==> config.mk <==
export PLATFORM = asap7
export DESIGN_NAME = match_scan_ctrl_flat
export DESIGN_NICKNAME = d
export VERILOG_FILES = /design/src/rtl/match_scan_ctrl_if.sv /design/src/rtl/match_scan_ctrl.sv /design/src/flat_wrapper.sv
export SDC_FILE = /design/constraint.sdc
export NUM_CORES = 1
export LEC_CHECK = 0
export ABC_CLOCK_PERIOD_IN_PS = 320
export BUFFER_PORTS_ARGS = -buffer_cell BUFx2_ASAP7_75t_R
export CELL_PAD_IN_SITES_DETAIL_PLACEMENT = 1
export CELL_PAD_IN_SITES_GLOBAL_PLACEMENT = 1
export CORE_ASPECT_RATIO = 1.75
export CORE_MARGIN = 1
export CORE_UTILIZATION = 40
export CORNER = BC
export DETAILED_ROUTE_END_ITERATION = 7
export PLACE_DENSITY = 0.77
export REMOVE_ABC_BUFFERS = 1
export SETUP_SLACK_MARGIN = 15.0
export SLEW_MARGIN = 0
export SYNTH_ARGS = -nofsm -noshare
export SYNTH_HDL_FRONTEND = slang
export SYNTH_SLANG_ARGS = --single-unit
export TNS_END_PERCENT = 10
==> constraint.sdc <==
# times in ps, capacitances in fF
create_clock -name clk -period 320 [get_ports clk]
set_input_delay 16 -clock clk [delete_from_list [all_inputs] [get_ports clk]]
set_output_delay 16 -clock clk [all_outputs]
set_load 2 [all_outputs]
==> src/rtl/match_scan_ctrl_if.sv <==
// Bundle between the scan controller, its host, the lock-word BRAM and the external match comparator.
interface match_scan_ctrl_if #(
  parameter int unsigned WIDTH  = 16,
  parameter int unsigned ADDR_W = 6
);
  logic              start;
  logic [WIDTH-1:0]  key;
  logic [ADDR_W:0]   len;
  logic              busy;
  logic              done;
  logic              hit;
  logic [ADDR_W-1:0] hit_addr;
  logic              mem_en;
  logic [ADDR_W-1:0] mem_addr;
  logic [WIDTH-1:0]  mem_dout;
  logic [WIDTH-1:0]  cmp_lock;
  logic [WIDTH-1:0]  cmp_key;
  logic              cmp_match;

  // Controller side
  modport slave (
    input  start, key, len, mem_dout, cmp_match,
    output busy, done, hit, hit_addr, mem_en, mem_addr, cmp_lock, cmp_key
  );

  // Host / memory / comparator side
  modport master (
    output start, key, len, mem_dout, cmp_match,
    input  busy, done, hit, hit_addr, mem_en, mem_addr, cmp_lock, cmp_key
  );
endinterface

==> src/rtl/match_scan_ctrl.sv <==
// Streams table addresses into a 1-cycle BRAM and reports the lowest address whose
// lock word matches the latched key, as judged by an external comparator.
module match_scan_ctrl #(
  parameter int unsigned WIDTH  = 16,
  parameter int unsigned DEPTH  = 64,
  parameter int unsigned ADDR_W = 6
) (
  input  logic             clk,
  input  logic             rst,
  match_scan_ctrl_if.slave bus
);

  localparam int unsigned LEN_W = ADDR_W + 1;

  typedef enum logic [1:0] {S_IDLE, S_SCAN, S_FIN} state_t;

  state_t            r_state;
  logic [WIDTH-1:0]  r_key;
  logic [LEN_W-1:0]  r_len;
  logic [LEN_W-1:0]  r_ra;
  logic [LEN_W-1:0]  r_ca;
  logic              r_vld;
  logic              r_busy;
  logic              r_done;
  logic              r_hit;
  logic [ADDR_W-1:0] r_hit_addr;
  logic              r_mem_en;
  logic [ADDR_W-1:0] r_mem_addr;

  logic [LEN_W-1:0]  w_len_in;
  logic              w_last;

  // Oversized lengths are clamped so the issue counter can never leave the table
  assign w_len_in = (bus.len > LEN_W'(DEPTH)) ? LEN_W'(DEPTH) : bus.len;
  assign w_last   = (r_ca == (r_len - LEN_W'(1)));

  always_ff @(posedge clk) begin
    if (rst) begin
      r_state    <= S_IDLE;
      r_key      <= '0;
      r_len      <= '0;
      r_ra       <= '0;
      r_ca       <= '0;
      r_vld      <= 1'b0;
      r_busy     <= 1'b0;
      r_done     <= 1'b0;
      r_hit      <= 1'b0;
      r_hit_addr <= '0;
      r_mem_en   <= 1'b0;
      r_mem_addr <= '0;
    end else begin
      case (r_state)
        S_IDLE: begin
          r_done   <= 1'b0;
          r_busy   <= 1'b0;
          r_vld    <= 1'b0;
          r_mem_en <= 1'b0;
          if (bus.start) begin
            r_key      <= bus.key;
            r_len      <= w_len_in;
            r_busy     <= 1'b1;
            r_ra       <= LEN_W'(1);
            r_mem_addr <= '0;
            if (w_len_in == '0) begin
              r_state    <= S_FIN;
              r_done     <= 1'b1;
              r_hit      <= 1'b0;
              r_hit_addr <= '0;
            end else begin
              // Address 0 goes out in the first SCAN cycle
              r_state  <= S_SCAN;
              r_mem_en <= 1'b1;
            end
          end
        end

        S_SCAN: begin
          r_vld <= r_mem_en;
          r_ca  <= LEN_W'(r_mem_addr);
          if (r_ra < r_len) begin
            r_mem_en   <= 1'b1;
            r_mem_addr <= ADDR_W'(r_ra);
            r_ra       <= r_ra + LEN_W'(1);
          end else begin
            r_mem_en <= 1'b0;
          end
          // Data arrives in address order, so the first match seen is the lowest
          if (r_vld && bus.cmp_match) begin
            r_state    <= S_FIN;
            r_done     <= 1'b1;
            r_hit      <= 1'b1;
            r_hit_addr <= ADDR_W'(r_ca);
            r_mem_en   <= 1'b0;
          end else if (r_vld && w_last) begin
            r_state    <= S_FIN;
            r_done     <= 1'b1;
            r_hit      <= 1'b0;
            r_hit_addr <= '0;
            r_mem_en   <= 1'b0;
          end
        end

        S_FIN: begin
          r_state  <= S_IDLE;
          r_done   <= 1'b0;
          r_busy   <= 1'b0;
          r_vld    <= 1'b0;
          r_mem_en <= 1'b0;
        end

        default: begin
          r_state  <= S_IDLE;
          r_done   <= 1'b0;
          r_busy   <= 1'b0;
          r_vld    <= 1'b0;
          r_mem_en <= 1'b0;
        end
      endcase
    end
  end

  assign bus.busy     = r_busy;
  assign bus.done     = r_done;
  assign bus.hit      = r_hit;
  assign bus.hit_addr = r_hit_addr;
  assign bus.mem_en   = r_mem_en;
  assign bus.mem_addr = r_mem_addr;
  assign bus.cmp_lock = bus.mem_dout;
  assign bus.cmp_key  = r_key;

endmodule

==> src/flat_wrapper.sv <==
// flat-port wrapper written by rule: the top's interface ports become plain ports
module match_scan_ctrl_flat 
#(
  parameter int unsigned WIDTH  = 16,
  parameter int unsigned DEPTH  = 64,
  parameter int unsigned ADDR_W = 6
)
  (clk, rst, bus_start, bus_key, bus_len, bus_mem_dout, bus_cmp_match, bus_busy, bus_done, bus_hit, bus_hit_addr, bus_mem_en, bus_mem_addr, bus_cmp_lock, bus_cmp_key);
  match_scan_ctrl_if #(.WIDTH(WIDTH), .ADDR_W(ADDR_W)) bus_i ();
  input  logic clk;
  input  logic rst;
  input wire logic [$bits(bus_i.start)-1:0] bus_start;
  input wire logic [$bits(bus_i.key)-1:0] bus_key;
  input wire logic [$bits(bus_i.len)-1:0] bus_len;
  input wire logic [$bits(bus_i.mem_dout)-1:0] bus_mem_dout;
  input wire logic [$bits(bus_i.cmp_match)-1:0] bus_cmp_match;
  output wire logic [$bits(bus_i.busy)-1:0] bus_busy;
  output wire logic [$bits(bus_i.done)-1:0] bus_done;
  output wire logic [$bits(bus_i.hit)-1:0] bus_hit;
  output wire logic [$bits(bus_i.hit_addr)-1:0] bus_hit_addr;
  output wire logic [$bits(bus_i.mem_en)-1:0] bus_mem_en;
  output wire logic [$bits(bus_i.mem_addr)-1:0] bus_mem_addr;
  output wire logic [$bits(bus_i.cmp_lock)-1:0] bus_cmp_lock;
  output wire logic [$bits(bus_i.cmp_key)-1:0] bus_cmp_key;
  assign bus_i.start = bus_start;
  assign bus_i.key = bus_key;
  assign bus_i.len = bus_len;
  assign bus_i.mem_dout = bus_mem_dout;
  assign bus_i.cmp_match = bus_cmp_match;
  assign bus_busy = bus_i.busy;
  assign bus_done = bus_i.done;
  assign bus_hit = bus_i.hit;
  assign bus_hit_addr = bus_i.hit_addr;
  assign bus_mem_en = bus_i.mem_en;
  assign bus_mem_addr = bus_i.mem_addr;
  assign bus_cmp_lock = bus_i.cmp_lock;
  assign bus_cmp_key = bus_i.cmp_key;
  match_scan_ctrl #(.WIDTH(WIDTH), .DEPTH(DEPTH), .ADDR_W(ADDR_W)) u_core (.clk(clk), .rst(rst), .bus(bus_i));
endmodule
==> impl_metrics.py, run 1 <==
metrics = {
    "timing": {
        "max_freq_mhz": 4490,
        "whs_ps": 5.05,
        "worst_pin_slew_ps": 107,
        "slew_viol_final": 0,
        "fin_crit_sh_pct": 69.6,
        "maxSlewHeadroom_pct": 66.6,
        "finClkSkew_ps": 3.49,
        "tns_ps": 0,
        "finalHoldViolations": 0,
        "worst_slack_ps": 97.2,
        "rsz0062_at_grt": "no",
        "period_needed_ps": 223,
        "final-setup-viol-count": 0,
    },
    "clocking": {
        "clockBufferDepth": 2,
        "cts_tree": "built",
        "clk_latency_ps": 45,
        "cts_root_buffer": "BUFx4",
        "htree_levels": 2,
        "cts_buffers": 5,
        "clock_sinks": 55,
        "cts_resized": 0,
        "path_clk_slew_ps": 24,
    },
    "final_layout": {
        "stdcell_area_sq_um": 49.4,
        "antennaDiodeCount": 0,
        "utilization_pct": 46.8,
        "area_growth_pct": 13.0,
        "stdcell_count": 491,
        "drive_gt1_share_pct": 39.1,
        "layout.nets": 433,
    },
    "floorplanning": {
        "core.rowCount": 50,
        "core_sq_um": 106,
        "die-area_sq_um": 157,
        "die_y_um": 15.8,
        "ioPinCount": 91,
        "die_w_um": 9.91,
        "initial_utilization_pct": 41.4,
    },
    "synthesis": {
        "synth.cell_area_sq_um": 43.8,
        "synth_warnings": 1,
        "ys_ff_latch": 55,
        "synth_cells": 354,
        "seq_area_frac_synth_pct": 36.7,
        "netlist_top_cells_count": "55 x DFFHQNx1, 51 x INVx1, 40 x OR3x1",
        "synth.distinct_cells": 37,
        "synth_area_leaders": "DFFHQNx1 37%, OR3x1 8.0%, OA211x2 6.9%",
        "synth_top_area_cell": "DFFHQNx1",
        "async_reset_ff_share_pct": 0,
        "yosysMostFrequentCell": "DFFHQNx1",
        "syn_area_per_cell_sq_um": 0.124,
        "synth_ff_type": "DFFHQNx1",
        "synth_top_area_share_pct": 36.7,
    },
    "hold_path": {
        "hp-class": "in2reg",
    },
    "place": {
        "gp_congestion": 0.569,
        "place_inst": 477,
        "post-place-ws_ps": 101,
        "io_buffer_count": 58,
        "hpwl_um": 773,
        "placed_cell_area_sq_um": 48.1,
    },
    "detailed_routing": {
        "drt-initial-drc-count": 47,
        "totalWireLength_um": 996,
        "wl_per_cell_um": 2.03,
        "via_per_inst": 6.43,
        "vias": 3158,
        "wl_m3_um": 551,
        "drc": 0,
        "dr.pass1.iters": 3,
        "m2_length_um": 309,
        "dr_wl_m4_um": 70,
        "drtAntennaViolNets": 0,
    },
    "pwr": {
        "power.density_mw_per_mm2": 12700,
        "p_leak_nw": 29.7,
        "ir_drop_mv": 3.24,
        "design_power_total_mw": 0.628,
    },
    "run_status": {
        "status": "complete, no violations",
    },
    "critical_path": {
        "reg2reg_slack_ps": 97,
        "cp_max_fo": 12,
        "arrival_ps": 257,
        "cp-end-kind": "flip-flop",
        "worstPathRequired_ps": 355,
        "startpoint_type": "flip-flop",
        "path_class": "reg2reg",
    },
    "global_routing": {
        "grtUsageTotal_pct": 7.97,
        "grt_first_pass_wirelength_um": 1560,
        "grt-ovfl-total": 0,
        "grt_pass1_vias": 3285,
        "grt_max_degree": 36,
    },
    "run": {
        "cap_violations": 0,
    },
}
## layout make-up
cell class / instances / area, sq um
inverters: 55 / 2.52
fillers: 723 / 56.3
well taps: 100 / 2.92
flip-flops and latches: 55 / 16.0
clock inverters: 2 / 0.175
repair buffers: 68 / 5.02
multi-input cells: 205 / 22.0
clock buffers: 6 / 0.744
## kinds of logic (layout without fill, tap and decap cells)
| family | count (synthesis) | count (layout) | synth area share (%) |
|---|---|---|---|
| and+or+nand+nor | 101 | 101 | 21.4 |
| AOI/OAI and AO/OA | 100 | 100 | 27.5 |
| adders and majority gates | 1 | 1 | 0.300 |
| DFF | 55 | 55 | 36.7 |
| xor gates and xnor gates | 3 | 3 | 1.10 |
| buffers and inverters | 94 | 131 | 13.0 |
## sequential cells by signal, summed over array words and instances, names as in the netlist
name / count
u_core.bus.cmp_key: 16
u_core.r_len: 7
u_core.r_ra: 7
u_core.bus.hit_addr: 6
u_core.bus.mem_addr: 6
u_core.r_ca: 6
u_core.r_state: 2
u_core.bus.busy: 1
u_core.bus.done: 1
u_core.bus.hit: 1
u_core.bus.mem_en: 1
u_core.r_vld: 1
## cells in the final DEF, fill, tap and decap left out, types with 7 or more instances in the layout
cell type / Yosys / layout
AO21x1: 10 / 10
INVx1: 51 / 51
OAI21x1: 14 / 14
AOI21x1: 7 / 7
OA21x2: 21 / 21
OA211x2: 26 / 26
DFFHQNx1: 55 / 55
BUFx2: 33 / 64
AND3x1: 14 / 14
NOR2x1: 12 / 12
NAND2x1: 11 / 11
OR3x1: 40 / 40
## final timing paths
kind	start	depth (start not counted)	to
worst max-delay path	u_core.r_state[1]	5	u_core.r_ra[2]
worst min register to register	u_core.bus.mem_en	2	u_core.r_vld
worst max register to register	u_core.r_state[1]	5	u_core.r_ra[2]
worst min-delay path	bus_key[14]	3	u_core.bus.cmp_key[14]
## layer usage
layer	share of wire, %	up-vias	GRT usage [%]
M5	5.0	16	3.19
M6	1.5	2	1.40
M7	0	-	0
M1	-	1271	-
M2	31	1709	12.7
M4	7.0	57	3.01
M3	55	103	18.7
## power by group
| group | internal (mW) | switching [mW] |
|---|---|---|
| registers | 0.288 | 0.0184 |
| clock network | 0.0634 | 0.0881 |
| logic | 0.0766 | 0.0925 |
| total | 0.428 | 0.199 |
## critical path, stage by stage (launching register included)
cell	delay (ps)
DFFHQNx1	66
AND2x4	31
AND2x2	19
AO21x1	38
OR4x2	41
NAND3x2	14
## repair_timing
item / 4_1_cts / 5_1_grt
hold endpoints to repair: 6 / 0
setup buffers: 0 / 0
hold buffers: 6 / 0
Power figures use the tool's default switching activity.
==> run 2: changes to the inputs <==
Settings changed: ABC_CLOCK_PERIOD_IN_PS 320 to 190, CORE_UTILIZATION 40 to 37, PLACE_DENSITY 0.77 to 0.75.
Clock period 320 ps to 190 ps, I/O delays scaled along.
==> run 2 against run 1 <==
Flip-flop and latch count unchanged. Global-route usage increased by 0.17 points. Cell count up 11%. Via count is 9.2% higher. Cell area increased by 9.5%. Critical path depth up 2. Total power grew 77%. Clock-buffer cell count up 1. Critical path type unchanged. Largest cell class unchanged.
==> impl_metrics.py, run 2 (same netlist as run 1, synthesis figures left out) <==
metrics = {
    "timing": {
        "slew_viol_final": 0,
        "final-setup-viol-count": 0,
        "finClkSkew_ps": 3.20,
        "whs_ps": 0.781,
        "rsz0062_at_grt": "yes",
        "period_needed_ps": 181,
        "fin_crit_sh_pct": 95.3,
        "worst_pin_slew_ps": 62.2,
        "tns_ps": 0,
        "max_freq_mhz": 5530,
        "finalHoldViolations": 0,
        "maxSlewHeadroom_pct": 80.5,
    },
    "critical_path": {
        "crit_family": "compound AO/OA/AOI/OAI gates",
        "cp_max_fo": 8,
        "path_class": "reg2reg",
        "path_depth": 7,
        "worstPathRequired_ps": 225,
        "startpoint_type": "flip-flop",
        "critical-path-max-stage-delay_ps": 52,
        "critPathBufInv": 2,
        "path_cells": "INVx4 -> AO22x1 -> AO22x2 -> OA21x2 -> BUFx6f -> OR3x1 -> AOI21x1",
        "crit_start": "u_core.r_len[2]",
        "critical_path.endpoint": "u_core.bus.mem_addr[1]",
        "reg2reg_depth": 7,
        "r2r-start": "u_core.r_len[2]",
        "slowest_stage": "DFFHQNx2",
        "arrival_ps": 216,
        "rr_endpoint": "u_core.bus.mem_addr[1]",
        "reg2reg_slack_ps": 9,
        "cp-end-kind": "flip-flop",
    },
    "pwr": {
        "design_power_total_mw": 1.11,
        "swShare_pct": 31.2,
        "power.density_mw_per_mm2": 20500,
        "power.switching_mw": 0.347,
        "p_int_mw": 0.764,
        "clkPwrFrac_pct": 23.4,
        "pwr-share-seq_pct": 45.9,
        "ir_drop_mv": 5.24,
        "p_leak_nw": 34.8,
        "p_comb_share_pct": 30.7,
    },
    "global_routing": {
        "grtUsageTotal_pct": 8.14,
        "grt_pass1_vias": 3603,
        "grt_max_degree": 36,
        "grt_first_pass_wirelength_um": 1700,
        "grt-ovfl-total": 0,
    },
    "detailed_routing": {
        "drt-initial-drc-count": 100,
        "via_per_inst": 6.34,
        "drc": 0,
        "totalWireLength_um": 1070,
        "dr.pass1.iters": 3,
        "wl_per_cell_um": 1.96,
        "vias": 3450,
        "drtAntennaViolNets": 0,
    },
    "floorplanning": {
        "die-area_sq_um": 167,
        "initial_utilization_pct": 38.2,
        "die_y_um": 16.4,
        "ioPinCount": 91,
        "die_w_um": 10.2,
        "core_sq_um": 114,
        "core.rowCount": 52,
    },
    "run_status": {
        "status": "complete, no violations",
    },
    "clocking": {
        "path_clk_slew_ps": 23,
        "clk_latency_ps": 45,
        "clock_sinks": 55,
        "cts_tree": "built",
        "cts_root_buffer": "BUFx4",
        "cts_buffers": 5,
        "htree_levels": 2,
        "clockBufferDepth": 2,
    },
    "run": {
        "cap_violations": 0,
    },
    "hold_path": {
        "hp-class": "in2reg",
    },
    "final_layout": {
        "antennaDiodeCount": 0,
        "layout.nets": 482,
        "largest_reg_flops": 16,
        "layout_commonest_cell": "BUFx2",
        "drive_gt1_share_pct": 47.5,
        "stdcell_area_sq_um": 54.2,
        "stdcell_count": 544,
        "area_growth_pct": 23.8,
        "final_cell_mix": "82 x BUFx2, 53 x DFFHQNx1, 50 x INVx1",
    },
    "place": {
        "gp_congestion": 0.543,
        "io_buffer_count": 58,
        "place_inst": 506,
        "hpwl_um": 820,
        "placed_cell_area_sq_um": 50.6,
    },
}
run 2: changes by cell type in the layout (fill, tap and decap cells not counted), sizes merged:
cell,before,now
BUF,74,124
INV,57,56
run 2: layout make-up:
type | instances | area [sq um]
clock buffers | 7 | 0.860
flip-flops and latches | 55 | 16.1
repair buffers | 117 | 9.27
multi-input cells | 205 | 22.3
clock inverters | 1 | 0.0729
inverters | 55 | 2.55
fillers | 812 | 60.3
well taps | 104 | 3.03
run 2: worst min-delay path, delay by kind of cell:
kind                   cells  cell delay (ps)
buffers and inverters      2               23
AND/OR/NAND/NOR            1               11
AO/OA/AOI/OAI              1               15
run 2: per-layer routing:
layer	share of wire [%]	track usage [%]	wire length, um
M2	31	13.3	329
M3	57	19.8	606
M6	1.2	1.04	13
M5	4.0	2.38	43
M7	0	0	0
M4	6.8	2.73	73
run 2: worst min path at each step:
stage / start / endpoint / slack (ps) / depth (start not counted)
after detailed placement: bus_mem_dout[0] / bus_cmp_lock[0] / 19 / 0
final: bus_len[4] / u_core.r_len[4] / 0.8 / 4
after global placement: bus_mem_dout[0] / bus_cmp_lock[0] / 19 / 0
after global routing: bus_len[4] / u_core.r_len[4] / 1 / 4
after CTS: bus_len[4] / u_core.r_len[4] / 0.4 / 4
after floorplan: rst / u_core.bus.mem_addr[0] / 4 / 1
run 2: stage by stage:
stage	setup WS (ps)	utilization (%)
finish	9.01	47.3
global route	7.14	47.3
CTS	11.9	47.2
detailed placement	3.95	44.2
global placement	4.24	44.2
floorplan	-63.3	-
run 2: timing repair:
| action | CTS | global route |
|---|---|---|
| setup endpoints to repair | 21 | 23 |
| setup buffers | 5 | 1 |
| cloned | 0 | 0 |
| hold endpoints to repair | 25 | 0 |
| gates resized for setup | 8 | 2 |
| pin swaps | 7 | 6 |
| hold buffers | 24 | 0 |
run 2: power by group through the flow:
stage          Combinational (mW)  Sequential [mW]  Clock, mW
4_1_cts                     0.340            0.510      0.262
3_5_place_dp                0.320            0.528          0
6_report                    0.341            0.510      0.260
3_3_place_gp                0.316            0.528          0
5_1_grt                     0.355            0.513      0.270
2_1_floorplan               0.215            0.529          0
==> run 3: changes to the inputs <==
Settings changed: CORE_UTILIZATION 37 to 38, CTS_BUF_LIST from default to BUFx4_ASAP7_75t_R, PLACE_DENSITY 0.75 to 0.76.
==> run 3 against run 2 <==
Critical path depth unchanged. Die area down 2.2%. Cell count up 0.18%. Utilization up 0.58 points. Cell area down 0.11%. Clock skew up 0.22 ps. First-iteration DRC count down 36%. Wire length up 2.4%. Clock power down 15%. Total power down 3.5%. Via count up 1.3%. Largest cell class unchanged.
==> impl_metrics.py, run 3 (same netlist as run 1, synthesis figures left out) <==
metrics = {
    "global_routing": {
        "grt_pass1_vias": 3642,
        "grtUsageTotal_pct": 8.41,
        "grt_first_pass_wirelength_um": 1740,
        "grt-ovfl-total": 0,
        "grt_max_degree": 26,
    },
    "timing": {
        "fin_crit_sh_pct": 97.6,
        "period_needed_ps": 185,
        "slew_viol_final": 0,
        "maxSlewHeadroom_pct": 81.6,
        "worst_pin_slew_ps": 59.0,
        "final-setup-viol-count": 0,
        "rsz0062_at_grt": "yes",
        "max_freq_mhz": 5390,
        "whs_ps": 1.18,
        "finalHoldViolations": 0,
        "finClkSkew_ps": 3.42,
    },
    "floorplanning": {
        "die_y_um": 16.2,
        "initial_utilization_pct": 38.7,
        "die-area_sq_um": 164,
        "die_w_um": 10.1,
        "core_sq_um": 113,
        "core.rowCount": 52,
        "ioPinCount": 91,
    },
    "pwr": {
        "pwr-share-seq_pct": 47.7,
        "ir_drop_mv": 4.61,
        "power.switching_mw": 0.343,
        "swShare_pct": 32.0,
        "clkPwrFrac_pct": 20.6,
        "p_leak_nw": 34.8,
        "power.density_mw_per_mm2": 19800,
        "design_power_total_mw": 1.07,
        "p_int_mw": 0.729,
        "p_comb_share_pct": 31.7,
    },
    "final_layout": {
        "largest_reg_flops": 16,
        "layout_commonest_cell": "BUFx2",
        "final_cell_mix": "83 x BUFx2, 52 x DFFHQNx1, 51 x INVx1",
        "utilization_pct": 47.9,
        "layout.nets": 483,
        "area_growth_pct": 23.6,
        "stdcell_count": 545,
        "filler_cell_count": 817,
        "drive_gt1_share_pct": 47.4,
        "antennaDiodeCount": 0,
        "stdcell_area_sq_um": 54.1,
    },
    "clocking": {
        "cts_buffers": 5,
        "cts_root_buffer": "BUFx4",
        "cts_tree": "built",
        "clock_sinks": 55,
        "clockBufferDepth": 2,
        "path_clk_slew_ps": 24,
        "clk_latency_ps": 45,
        "htree_levels": 2,
    },
    "detailed_routing": {
        "drtAntennaViolNets": 0,
        "wl_m3_um": 630,
        "totalWireLength_um": 1090,
        "wl_per_cell_um": 2.01,
        "vias": 3495,
        "via_per_inst": 6.41,
        "drc": 0,
        "dr_wl_m4_um": 76,
        "dr.pass1.iters": 3,
        "drt-initial-drc-count": 64,
        "m2_length_um": 325,
    },
    "critical_path": {
        "slowest_stage": "DFFHQNx1",
        "critPathBufInv": 2,
        "cp_max_fo": 8,
        "path_class": "reg2reg",
        "crit_family": "simple AND/OR/NAND/NOR gates",
        "critical-path-max-stage-delay_ps": 45,
        "cp-end-kind": "flip-flop",
        "startpoint_type": "flip-flop",
        "worstPathRequired_ps": 225,
        "arrival_ps": 220,
        "path_cells": "INVx1 -> NAND2x1 -> AND2x2 -> AO21x1 -> BUFx3 -> OR3x1 -> AOI21x1",
    },
    "place": {
        "place_inst": 509,
        "io_buffer_count": 58,
        "hpwl_um": 832,
        "placed_cell_area_sq_um": 50.8,
        "gp_congestion": 0.558,
    },
    "run_status": {
        "status": "complete, no violations",
    },
    "hold_path": {
        "hp-class": "in2reg",
    },
    "run": {
        "cap_violations": 0,
    },
}
-- run 3: layer usage --
metal / up-vias / track usage (%) / share of wire (%)
M3: 143 / 20.3 / 58
M4: 53 / 3.01 / 7.0
M2: 1908 / 13.6 / 30
M1: 1371 / - / -
M5: 18 / 2.64 / 4.3
M7: - / 0 / 0
M6: 2 / 1.09 / 1.1
-- run 3: area by class of cell --
type	instances	area, sq um	area share [%]
inverter	55	2.52	4.66
clock inverter	2	0.117	0.216
clock buffer	6	0.612	1.13
timing repair buffer	118	9.35	17.3
tap	104	3.03	5.61
multi-input combinational	205	22.4	41.4
sequential	55	16.1	29.7
-- run 3: what timing repair did --
item | 4_1_cts | 5_1_grt
setup endpoints to repair | 22 | 22
endpoints found under the hold margin | 28 | 0
hold buffers | 25 | 0
setup buffers | 3 | 0
pin swaps | 7 | 20
resized for setup | 9 | 3
-- run 3: final timing paths --
kind | to | startpoint | depth (start not counted) | slack [ps]
setup / recovery | u_core.bus.mem_addr[3] | u_core.r_ra[6] | 7 | 5
hold reg to reg | u_core.r_vld | u_core.bus.mem_en | 2 | 42
hold / removal | u_core.bus.cmp_key[1] | bus_key[1] | 3 | 1
setup reg to reg | u_core.bus.mem_addr[3] | u_core.r_ra[6] | 7 | 5
-- run 3: power by group through the flow --
stage	sequential [mW]	clock (mW)	combinational [mW]
after global routing	0.514	0.233	0.354
after floorplan	0.529	0	0.215
final	0.511	0.221	0.340
after CTS	0.512	0.224	0.337
after global placement	0.529	0	0.316
after detailed placement	0.529	0	0.319
-- run 3: per-stage QoR --
stage | setup WS [ps] | setup TNS (ps)
2_1_floorplan | -63.3 | -1293
3_3_place_gp | 3.55 | 0
3_5_place_dp | 3.15 | 0
4_1_cts | 6.77 | 0
5_1_grt | -1.73 | -7.38
6_report | 4.59 | 0
-- run 3: worst min-delay path, cell delays in order --
cell,delay (ps)
BUFx2,10
OR3x1,10
OA211x2,17
